$ cat src/rtl/can_rx_sequencer.sv
// CAN receive frame sequencer: idle qualification, capture arming, frame timeout,
// CRC filtering and a 2-entry frame buffer drained over a valid/ack handshake.
module can_rx_sequencer #(
  parameter int CLK_MAX   = 96,
  parameter int IDLE_BITS = 11,
  parameter int MAX_BITS  = 160,
  parameter int FRAME_W   = 135
) (
  input  logic               clk,
  input  logic               rst,
  input  logic               rx,
  input  logic               cap_done,
  input  logic               cap_crc_ok,
  input  logic [FRAME_W-1:0] cap_frame,
  output logic               cap_rst,
  output logic [FRAME_W-1:0] frame_data,
  output logic               frame_valid,
  input  logic               frame_ack,
  input  logic               ovf_clr,
  output logic               overflow,
  output logic               crc_err,
  output logic               timeout,
  output logic [7:0]         frame_cnt,
  output logic               busy
);

  localparam int IDLE_LIM = IDLE_BITS * CLK_MAX;
  localparam int BIT_LIM  = MAX_BITS * CLK_MAX;
  localparam int IDLE_W   = $clog2(IDLE_LIM);
  localparam int BIT_W    = $clog2(BIT_LIM);
  localparam logic [IDLE_W-1:0] IDLE_END = IDLE_W'(IDLE_LIM - 1);
  localparam logic [BIT_W-1:0]  BIT_END  = BIT_W'(BIT_LIM - 1);

  // state     | meaning
  // IDLE_WAIT | capture held in reset, counting recessive clocks
  // ARMED     | bus qualified idle, waiting for SOF
  // RECV      | capture running, frame timer active
  // STORE     | one cycle: CRC filter and buffer push
  localparam logic [1:0] S_IDLE_WAIT = 2'd0;
  localparam logic [1:0] S_ARMED     = 2'd1;
  localparam logic [1:0] S_RECV      = 2'd2;
  localparam logic [1:0] S_STORE     = 2'd3;

  logic               rx_m, rx_s;
  logic               cd_m, cd_s, cd_q;
  logic [1:0]         state, state_n;
  logic [IDLE_W-1:0]  idle_cnt, idle_cnt_n;
  logic [BIT_W-1:0]   bit_cnt, bit_cnt_n;
  logic [FRAME_W-1:0] hold_frame;
  logic               hold_crc;

  logic [FRAME_W-1:0] mem [2];
  logic [FRAME_W-1:0] mem_n [2];
  logic               wr_ptr, rd_ptr, wr_ptr_n, rd_ptr_n;
  logic [1:0]         count, count_n;
  logic [FRAME_W-1:0] head_n;

  logic done_edge, pop, in_store, push, drop_ovf, to_hit;

  assign done_edge = cd_s & ~cd_q;
  assign pop       = frame_valid & frame_ack;
  assign in_store  = (state == S_STORE);
  assign push      = in_store & hold_crc & ((count != 2'd2) | pop);
  assign drop_ovf  = in_store & hold_crc & (count == 2'd2) & ~pop;
  assign to_hit    = (state == S_RECV) & ~done_edge & (bit_cnt == BIT_END);

  always_comb begin
    state_n    = state;
    idle_cnt_n = '0;
    bit_cnt_n  = bit_cnt;
    case (state)
      S_IDLE_WAIT: begin
        if (rx_s) begin
          if (idle_cnt == IDLE_END) state_n = S_ARMED;
          else                      idle_cnt_n = idle_cnt + 1'b1;
        end
      end
      S_ARMED: begin
        if (!rx_s) begin
          state_n   = S_RECV;
          bit_cnt_n = '0;
        end
      end
      S_RECV: begin
        // a done edge on the last timer cycle still takes the frame
        if (done_edge)                 state_n = S_STORE;
        else if (bit_cnt == BIT_END)   state_n = S_IDLE_WAIT;
        else                           bit_cnt_n = bit_cnt + 1'b1;
      end
      S_STORE: state_n = S_IDLE_WAIT;
      default: state_n = S_IDLE_WAIT;
    endcase
  end

  always_comb begin
    mem_n[0] = mem[0];
    mem_n[1] = mem[1];
    if (push) mem_n[wr_ptr] = hold_frame;
    wr_ptr_n = wr_ptr ^ push;
    rd_ptr_n = rd_ptr ^ pop;
    count_n  = count + 2'(push) - 2'(pop);
    head_n   = (count_n != 2'd0) ? mem_n[rd_ptr_n] : '0;
  end

  always_ff @(posedge clk) begin
    if (rst) begin
      rx_m        <= 1'b1;
      rx_s        <= 1'b1;
      cd_m        <= 1'b0;
      cd_s        <= 1'b0;
      cd_q        <= 1'b0;
      state       <= S_IDLE_WAIT;
      idle_cnt    <= '0;
      bit_cnt     <= '0;
      hold_frame  <= '0;
      hold_crc    <= 1'b0;
      mem[0]      <= '0;
      mem[1]      <= '0;
      wr_ptr      <= 1'b0;
      rd_ptr      <= 1'b0;
      count       <= 2'd0;
      frame_data  <= '0;
      frame_valid <= 1'b0;
      cap_rst     <= 1'b1;
      busy        <= 1'b0;
      crc_err     <= 1'b0;
      timeout     <= 1'b0;
      overflow    <= 1'b0;
      frame_cnt   <= 8'd0;
    end else begin
      rx_m     <= rx;
      rx_s     <= rx_m;
      cd_m     <= cap_done;
      cd_s     <= cd_m;
      cd_q     <= cd_s;
      state    <= state_n;
      idle_cnt <= idle_cnt_n;
      bit_cnt  <= bit_cnt_n;
      if ((state == S_RECV) && done_edge) begin
        hold_frame <= cap_frame;
        hold_crc   <= cap_crc_ok;
      end
      mem[0]      <= mem_n[0];
      mem[1]      <= mem_n[1];
      wr_ptr      <= wr_ptr_n;
      rd_ptr      <= rd_ptr_n;
      count       <= count_n;
      frame_data  <= head_n;
      frame_valid <= (count_n != 2'd0);
      cap_rst     <= (state_n != S_RECV);
      busy        <= (state_n == S_RECV) || (state_n == S_STORE);
      crc_err     <= in_store & ~hold_crc;
      timeout     <= to_hit;
      if (push) frame_cnt <= frame_cnt + 8'd1;
      // a drop in the same cycle as a clear leaves the flag set
      overflow    <= drop_ovf | (overflow & ~ovf_clr);
    end
  end

endmodule
$ cat config.mk
export PLATFORM = asap7
export DESIGN_NAME = can_rx_sequencer
export DESIGN_NICKNAME = d
export VERILOG_FILES = /design/src/rtl/can_rx_sequencer.sv
export SDC_FILE = /design/constraint.sdc
export NUM_CORES = 1
export LEC_CHECK = 0
export ABC_AREA = 1
export BUFFER_PORTS_ARGS = -buffer_cell BUFx2_ASAP7_75t_R
export CAP_MARGIN = 20
export CORE_UTILIZATION = 65
export CORNER = TC
export DETAILED_ROUTE_END_ITERATION = 16
export PLACE_DENSITY_LB_ADDON = 0.05
export SETUP_SLACK_MARGIN = 50.0
export SLEW_MARGIN = 20
export SYNTH_ARGS = -nofsm -noshare
export SYNTH_HDL_FRONTEND = slang
export SYNTH_SLANG_ARGS = --single-unit
$ cat constraint.sdc
# times in ps, capacitances in fF
create_clock -name clk -period 680 [get_ports clk]
set_input_delay 0 -clock clk [delete_from_list [all_inputs] [get_ports clk]]
set_output_delay 0 -clock clk [all_outputs]
set_load 0.5 [all_outputs]
; ---- Yosys cells after proc, flatten, opt, wreduce, memory -nomap -nowiden
; Memory sizes are Yosys's and may differ from the RTL's.
; Index checks and enable logic that the tools add are counted.
; Widths: inputs -> output; s select.
[word_totals]
regBits = 321
ramBits = 270
input_bits = 142
elab_cells = 100
n_memories = 1
[op_classes]
add_sub_neg = 5
magnitude_cmp = 3
eq_ne = 13
n_mux = 22
bitwise = 26
n_reduce_logical = 9
[mem_list]
columns = memory, words, width, read_ports, rd_clocked_by_memory_dff, write_ports, line
row1 = mem, 2, 135, 2, 0, 2, 52  ; logic [FRAME_W-1:0] mem [2];
[op_table]
columns = cell, count
row1 = $mux 135, 6
row2 = $bwmux 270, 1
row3 = $mux 270, 1
row4 = $demux 135 s1, 1
row5 = $mux 14, 3
row6 = $pmux 14 s2, 1
row7 = $add 14x1->14 const B, 1
row8 = $eq 14x14->1 const B, 1
row9 = $add 11x1->11 const B, 1
row10 = $eq 11x11->1 const B, 1
row11 = $and 1x1->1, 10
row12 = $eq 2x2->1 const B, 5
row13 = $mux 2, 5
row14 = $ne 2x2->1 const B, 5
row15 = $add 8x1->8 const B, 1
row16 = $not 1->1, 8
row17 = $pmux 2 s4, 1
row18 = $ge 2x2->1 const B, 2
row19 = $not 1->2, 2
row20 = $or 1x1->1, 4
row21 = $reduce_and 4->1, 1
row22 = $reduce_bool 2->1, 2
row23 = $reduce_or 4->1, 1
row24 = $mux 1, 3
row25 = 9 further kinds, 11

; ---- Logic depth before layout (Yosys ltp)
; Gate-level depths: netlist of run 1.
[depth]
word_depth = 10
mapped_depth = 11

; ---- Worst setup path before layout of run 1
; No wires, ideal clock.
[synth_path]
path_type = register to register
startpoint = reg state[0]
endpoint = reg hold_frame[100]
setup_ps = 18.0
arrival_ps = 271.4
t_required_ps = 662.0
setup_slack_ps = 390.7
path_stages_with_launch = 9
path_buffers = 2
period_less_slack_ps = 289.3
path_cell_list = DFFHQNx1 -> INVx2 -> NOR2x2 -> INVx2 -> NOR2x2 -> INVx2 -> BUFx2 -> BUFx2 -> OA21x2
[synth_between]
elab_chain_cells = 2
[synth_lines]
columns = element, line
row1 = from (decl), 46  ; logic [1:0] state, state_n;
row2 = from (signal assigned), 136  ; state <= state_n;
row3 = $eq 2x2->1, 139  ; if ((state == S_RECV) && done_edge) begin
row4 = $logic_and 1x1->1, 139
row5 = to (signal assigned), 140  ; hold_frame <= cap_frame;
row6 = to (decl), 49  ; logic [FRAME_W-1:0] hold_frame;
; Every way passes these cells.
; A chain may end at the register's enable or synchronous reset.

==> impl_metrics.tcl, run 1 <==
set metrics [dict create \
    chipWidth_um 27.9 \
    violations "slew limit" \
    fin_nets 4209 \
    finalMaxSlewViolations 49 \
    skew_ps 8.96 \
    powerDensity_nw_per_um2 4010 \
    worst-path-max-fanout 36 \
    yosysWarnings 1 \
    viasPerCell 7.24 \
    max_slew_margin_pct -38.3 \
    worst_slew_pin_slew_ps 443 \
    m3_length_um 5080 \
    wl_um 9500 \
    drt_first_pass_iters 4 \
    grt_pass1_vias 30000 \
    fmax_ghz 2.17 \
    fin_setup_tns_ps 0 \
    synth_seq_cells 590 \
    numClockSinks 590 \
    finalCritPeriodShare_pct 67.7 \
    synthTopCellsByCount "AOI21x1 (698), DFFHQNx1 (590), INVx1 (587)" \
    worstPathCellList "NOR3x2 -> INVx1 -> NOR2x2 -> BUFx3 -> NAND3x1 -> AOI21x1 -> NOR2x1 -> AOI21x1" \
    start_kind "flip-flop" \
    setup_viol 0 \
    finalCriticalPeriod_ps 461 \
    grt_max_degree 139 \
    synth.avg_cell_area_um2 0.134 \
    die_h_um 27.9 \
    setup_slack_ps 219 \
    cpMostUsedCell "AOI21x1" \
    hold_buffers 700 \
    clk_latency_ps 94 \
    r2r_cells 8 \
    hp-class "in -> reg" \
    yosysMostFrequentCell "AOI21x1" \
    rsz0062_at_grt "false" \
    cts_made_buffers 34 \
    drt_iter0_drc 504 \
    vias 31300 \
    cts.reportedPaths.clkPinSlew_ps 17 \
    critPathArrivalTime_ps 533 \
    yosysUniqueCellTypes 31 \
    syn-num-nets 3400 \
    rr_startpoint "busy$_SDFF_PP0_" \
    r2r_slack_ps 219 \
    dpl-instance-area_um2 445 \
    grt_use_total_pct 14.5 \
    status "complete, but fails checks" \
    dr_wl_m4_um 832 \
    wl_per_cell_um 2.20 \
    critical-path-top-delay-family "simple AND/OR/NAND/NOR gates" \
    maxCapViolations 0 \
    max_stage_delay_ps 100 \
    finish.utilization_pct 77.5 \
    num_antenna_cells 0 \
    core_area_um2 663 \
    seq_area_frac_synth_pct 39.3 \
    root_buffer "BUFx8" \
    initial_core_util_pct 65.9 \
    area_delta_synth_final_pct 17.6 \
    io_pins 291 \
    routedLengthm2_um 3310 \
    path_buf_inv 2 \
    post-cts-setup-buffer-count 0 \
    port_buffers 290 \
    crit_start "busy$_SDFF_PP0_" \
    rr_endpoint "frame_data[85]$_SDFF_PP0_" \
    synth_cells 3258 \
    dp_slack_ps 240 \
    peakVddDrop_mv 2.88 \
    drc 0 \
    place.gp.congestion 0.547 \
    total_power_uw 2060 \
    synth_largest_area_cell "DFFHQNx1" \
    fin_area_um2 514 \
    die_area_um2 780 \
    power_leakage_uw 0.490 \
    yosysTopAreaCellShare_pct 39.3 \
    cts_tree "built" \
    num_rows 95 \
    crit_end "frame_data[85]$_SDFF_PP0_" \
    h-tree-depth 2 \
    synth_area_leaders "DFFHQNx1 (39%), AOI21x1 (19%), NAND3x1 (10%)" \
    dp_hpwl_um 5060 \
    crit_required_ps 753 \
    overflow 0 \
    fill_cells 2912 \
    path_depth 8 \
    grt_first_pass_wirelength_um 15100 \
    synth_flop_cell "DFFHQNx1" \
    syn-cell-area_um2 437 \
    drive_gt1_share_pct 34.4 \
    ant_nets 0 \
    hold_viol 0 \
    crit_type "reg -> reg" \
    crit_slowest_cell "BUFx3" \
    endpoint_kind "flip-flop" \
    async_reset_ff_share_pct 0 \
    clk_path_buf_depth 3 \
]
worst register-to-register path, stage by stage (launching register included):
cell and delay (ps):
DFFHQNx1 84, NOR3x2 32, INVx1 20, NOR2x2 79, BUFx3 109, NAND3x1 59, AOI21x1 22, NOR2x1 20
AOI21x1 15
routing by layer:
layer | up-vias | track usage [%] | share of wire (%)
M7 | - | 0 | 0
M6 | 0 | 0 | 0
M5 | 0 | 2.72 | 3.0
M4 | 270 | 2.90 | 8.8
M3 | 1715 | 32.6 | 53
M2 | 17200 | 31.6 | 35
M1 | 12100 | - | -
cell usage in the layout (no fill, tap or decap), drive strengths merged, types with 15 or more instances in the layout:
master / Yosys / routed
INV: 596 / 599
NOR2: 180 / 180
NAND2: 40 / 40
AOI21: 698 / 698
OA21: 280 / 280
NAND3: 277 / 277
AND3: 15 / 15
DFFHQN: 590 / 590
OAI21: 280 / 280
BUF: 258 / 1086
per-stage QoR:
step                      instances  hold WS, ps
final                          4327         8.74
after global routing           4327         5.31
after CTS                      4316         3.89
after detailed placement       3558         27.3
after global placement         3558         27.3
after floorplan                3258         7.04
power breakdown:
group	leakage, µW	switching, µW	total, µW	internal [µW]
clock network	0.0212	361	776	415
logic	0.340	180	249	69.0
registers	0.129	1.88	1030	1030
final cells by class:
cell class / count / area, µm² / share of cell area (%)
inverters: 596 / 26.4 / 5.14
clock inverters: 3 / 0.292 / 0.0567
repair buffers: 1031 / 81.7 / 15.9
flip-flops and latches: 590 / 172 / 33.5
well taps: 238 / 6.94 / 1.35
clock buffers: 55 / 13.6 / 2.64
multi-input cells: 1814 / 213 / 41.4
how the worst min path moves through the flow:
stage	start	endpoint	slack [ps]	depth (start not counted)
final	frame_ack	overflow$_SDFF_PP0_	9	7
after global routing	frame_ack	overflow$_SDFF_PP0_	5	7
after CTS	frame_ack	overflow$_SDFF_PP0_	4	7
after detailed placement	cap_done	cd_m$_SDFF_PP0_	27	2
after global placement	cap_done	cd_m$_SDFF_PP0_	27	2
after floorplan	cap_done	cd_m$_SDFF_PP0_	7	1
cells by family after synthesis:
group                  share of synthesized area, %
flip-flops                                     39.3
XOR/XNOR                                      0.220
buffers and inverters                          11.9
AND/OR/NAND/NOR                                15.5
AO/OA/AOI/OAI                                  33.0
flip-flops by register name, summed over array words and instances, names as in the netlist, 2 cells and up:
name        flops
bit_cnt        14
count           2
frame_cnt       8
frame_data    135
hold_frame    135
idle_cnt       11
mem           270
No activity file was read; power rests on OpenSTA's default activity.
==> inputs of run 2 (changes only) <==
Settings changed: CORE_UTILIZATION 65 to 55.
Clock period 680 ps to 410 ps, I/O delays scaled along.
==> impl_metrics.tcl, run 2 (same netlist as run 1, synthesis figures left out) <==
set metrics [dict create \
    drive_gt1_share_pct 35.9 \
    critPathArrivalTime_ps 492 \
    cts.reportedPaths.clkPinSlew_ps 17 \
    use_m4_pct 2.16 \
    final_cell_mix "BUFx2 (989), AOI21x1 (698), DFFHQNx1 (587)" \
    io_pins 291 \
    grt_use_total_pct 12.8 \
    setup_viol 0 \
    multi_input_area_um2 215 \
    die_area_um2 912 \
    finalCritPeriodShare_pct 99.6 \
    layoutNonFillerInstCount 4407 \
    finalMaxSlewViolations 0 \
    holdCritStartpoint "cap_frame[134]" \
    skew_ps 9.46 \
    fill_cells 3746 \
    m2_usage_pct 28.0 \
    initial_core_util_pct 55.3 \
    numClockSinks 590 \
    overflow 0 \
    critical-path-top-delay-family "buffers and inverters" \
    drt_first_pass_iters 4 \
    r2r_slack_ps 2 \
    area_delta_synth_final_pct 20.0 \
    vias 31200 \
    drt_iter0_drc 528 \
    start_kind "flip-flop" \
    worstPathCellList "INVx2 -> NOR2x2 -> INVx4 -> NOR2x2 -> BUFx24 -> OA21x2 -> OA21x2 -> BUFx2" \
    dp_hpwl_um 5540 \
    peakVddDrop_mv 4.23 \
    num_rows 104 \
    path_buf_inv 4 \
    core_area_um2 790 \
    crit_start "state[0]$_SDFF_PP0_" \
    root_buffer "BUFx8" \
    ant_nets 0 \
    hold_viol 0 \
    status "complete, no violations" \
    endpoint_kind "flip-flop" \
    wl_um 9750 \
    max_slew_margin_pct 2.75 \
    die_h_um 30.2 \
    rsz0062_at_grt "true" \
    worst_slew_pin_slew_ps 311 \
    h-tree-depth 2 \
    crit_type "reg -> reg" \
    worst-path-max-fanout 138 \
    power_leakage_uw 0.507 \
    finalCriticalPeriod_ps 408 \
    place.gp.congestion 0.541 \
    viasPerCell 7.08 \
    sequential_cell_area_um2 172 \
    clk_latency_ps 94 \
    grtUsagem3_pct 28.5 \
    crit_required_ps 494 \
    cts_made_buffers 35 \
    num_antenna_cells 0 \
    powerDensity_nw_per_um2 6630 \
    top_usage_layer "M3" \
    grt_first_pass_wirelength_um 15200 \
    clk_path_buf_depth 3 \
    drc 0 \
    largest_register_ffs 270 \
    layout_commonest_cell "BUFx2" \
    dp.cells 3618 \
    fmax_ghz 2.45 \
    crit_slowest_cell "DFFHQNx2" \
    chipWidth_um 30.2 \
    maxCapViolations 0 \
    grt_pass1_vias 30400 \
    max_flop_register "mem" \
    port_buffers 290 \
    grt_max_degree 150 \
    max_stage_delay_ps 68 \
    fin_nets 4265 \
    top_regs "mem (270), frame_data (135), hold_frame (135)" \
    dpl-instance-area_um2 452 \
    cts_tree "built" \
    rr_startpoint "state[0]$_SDFF_PP0_" \
    fin_area_um2 525 \
    wl_per_cell_um 2.21 \
    hp-class "in -> reg" \
    finish.utilization_pct 66.4 \
]
[run 2: changes by cell type in the layout (fill, tap and decap cells not counted), sizes merged]
cell and delta:
BUF +56, INV +1
[run 2: layout make-up]
cell class / count / share of cell area (%)
Clock buffer: 56 / 2.64
Multi-Input combinational cell: 1814 / 41.0
Tap cell: 261 / 1.45
Sequential cell: 590 / 32.8
Clock inverter: 4 / 0.0667
Inverter: 596 / 5.05
Timing Repair Buffer: 1086 / 17.0
[run 2: where the power goes]
| group | internal (µW) | switching, µW |
|---|---|---|
| logic | 146 | 309 |
| clock network | 700 | 609 |
| registers | 1710 | 3.06 |
[run 2: path summary, 6_finish.rpt]
kind / endpoint / depth (start not counted)
max: hold_frame[10]$_SDFFE_PP0P_ / 8
min reg2reg: cd_s$_SDFF_PP0_ / 1
max reg2reg: hold_frame[10]$_SDFFE_PP0P_ / 8
min: hold_frame[134]$_SDFFE_PP0P_ / 6
[run 2: stage by stage]
| step | hold slack (ps) | TNS, ps | worst slack [ps] | power (µW) |
|---|---|---|---|---|
| final | 6.51 | 0 | 1.56 | 3480 |
| after global routing | 0.379 | -1.44 | -1.44 | 3550 |
| after CTS | 0.351 | 0 | 55.1 | 3490 |
| after detailed placement | 27.4 | 0 | 46.3 | 2120 |
| after global placement | 27.3 | 0 | 62.8 | 2110 |
| after floorplan | 7.04 | 0 | 121 | 2060 |
[run 2: timing repair]
action / 4_1_cts / 5_1_grt
hold buffers: 698 / 0
setup buffers: 0 / 20
endpoints found under the hold margin: 190 / 0
setup endpoints to repair: 2 / 181
cloned: 0 / 9
pin swaps: 0 / 8
[run 2: metal layers]
layer | share of wire (%) | up-vias | wire (µm)
M1 | - | 12200 | -
M2 | 38 | 17200 | 3660
M3 | 52 | 1491 | 5100
M4 | 7.0 | 295 | 679
M5 | 3.2 | 0 | 315
M6 | 0 | 0 | 0
M7 | 0 | - | 0
[run 2: tightest hold or removal path: cells and delay by family]
kind	cells	cell delay (ps)
AOI/OAI and AO/OA	1	22
buffers and inverters	5	88
==> inputs of run 3 (changes only) <==
Settings changed: SETUP_SLACK_MARGIN 50.0 to unset.
==> impl_metrics.tcl, run 3 (same netlist as run 1, synthesis figures left out) <==
set metrics [dict create \
    setup_viol 132 \
    drive_gt1_share_pct 35.2 \
    fill_cells 3776 \
    skew_ps 9.52 \
    die_area_um2 912 \
    powerDensity_nw_per_um2 6650 \
    violations "slew limit, setup timing" \
    finalCritPeriodShare_pct 112 \
    cts_tree "built" \
    h-tree-depth 2 \
    largest_register_ffs 270 \
    wl_um 9630 \
    grt_pass1_vias 30400 \
    final_cell_mix "BUFx2 (989), AOI21x1 (698), DFFHQNx1 (589)" \
    cts_made_buffers 35 \
    peakVddDrop_mv 4.21 \
    start_kind "flip-flop" \
    grt_first_pass_wirelength_um 15200 \
    grt_use_total_pct 12.7 \
    chipWidth_um 30.2 \
    port_buffers 290 \
    total_power_uw 3460 \
    power_leakage_uw 0.502 \
    max_flop_register "mem" \
    top_regs "mem (270), frame_data (135), hold_frame (135)" \
    drt_first_pass_iters 4 \
    hold_viol 0 \
    finalMaxSlewViolations 70 \
    viasPerCell 7.06 \
    fin_nets 4239 \
    crit_required_ps 481 \
    endpoint_kind "flip-flop" \
    clk_latency_ps 94 \
    drt_iter0_drc 575 \
    wl_per_cell_um 2.20 \
    fin_area_um2 520 \
    fmax_ghz 2.18 \
    overflow 0 \
    die_h_um 30.2 \
    place.gp.congestion 0.541 \
    root_buffer "BUFx8" \
    ant_nets 0 \
    num_rows 104 \
    worst_slew_pin_slew_ps 420 \
    hold_slack_ps 5.97 \
    hp-class "in -> reg" \
    core_area_um2 790 \
    vias 30900 \
    grt_max_degree 150 \
    drc 0 \
    num_antenna_cells 0 \
    numClockSinks 590 \
    dp.cells 3618 \
    critPathArrivalTime_ps 529 \
    maxCapViolations 0 \
    initial_core_util_pct 55.3 \
    setup_slack_ps -48.0 \
    io_pins 291 \
    clk_path_buf_depth 3 \
    layoutNonFillerInstCount 4381 \
    layout_commonest_cell "BUFx2" \
    finalCriticalPeriod_ps 458 \
    worst-path-max-fanout 103 \
    max_slew_margin_pct -31.2 \
    status "complete, but fails checks" \
    crit_type "reg -> reg" \
    dpl-instance-area_um2 452 \
    cts.reportedPaths.clkPinSlew_ps 16 \
    dp_hpwl_um 5540 \
    area_delta_synth_final_pct 18.9 \
]
-- run 3: repair_timing --
item / 4_1_cts / 5_1_grt
setup buffers: 0 / 1
setup endpoints to repair: 0 / 37
endpoints found under the hold margin: 190 / 0
hold buffers: 698 / 0
-- run 3: metal layers --
metal	wire length (µm)	vias to the layer above	global-route usage, %
M1	-	12200	-
M2	3660	17100	28.1
M3	5040	1358	28.5
M4	622	278	2.08
M5	302	0	2.62
M6	0	0	0
M7	0	-	0
-- run 3: cell type report --
type	instances	area, µm²	area share [%]
inverters	596	26.4	5.09
clock buffers	56	13.8	2.66
repair buffers	1060	85.1	16.4
multi-input cells	1814	215	41.3
well taps	261	7.61	1.46
clock inverters	4	0.350	0.0673
flip-flops and latches	590	172	33.1
-- run 3: path summary, 6_finish.rpt --
check	cells after the start	endpoint	slack (ps)	start
setup reg to reg	7	frame_data[40]$_SDFF_PP0_	-48	busy$_SDFF_PP0_
setup / recovery	7	frame_data[40]$_SDFF_PP0_	-48	busy$_SDFF_PP0_
hold reg to reg	1	cd_s$_SDFF_PP0_	44	cd_m$_SDFF_PP0_
hold / removal	6	hold_frame[134]$_SDFFE_PP0P_	6	cap_frame[134]
-- run 3: power breakdown --
part / total [µW] / internal (µW) / switching [µW]
combinational: 434 / 130 / 304
clock: 1310 / 700 / 609
sequential: 1720 / 1710 / 3.01
total: 3460 / 2540 / 916
-- run 3: metrics by stage --
step | setup WS, ps | util (%) | TNS [ps]
floorplan | 121 | - | 0
global placement | 62.8 | 57.1 | 0
detailed placement | 46.3 | 57.2 | 0
CTS | 44.5 | 65.4 | 0
global route | -27.5 | 65.8 | -1213
finish | -48.0 | 65.8 | -2530
-- run 3: critical path: stages, from the launching register on --
cell,delay [ps]
DFFHQNx1,87
NOR3x2,38
OAI21x1,29
BUFx24,42
OAI21x1,49
AOI21x1,21
NOR2x1,23
AOI21x1,15
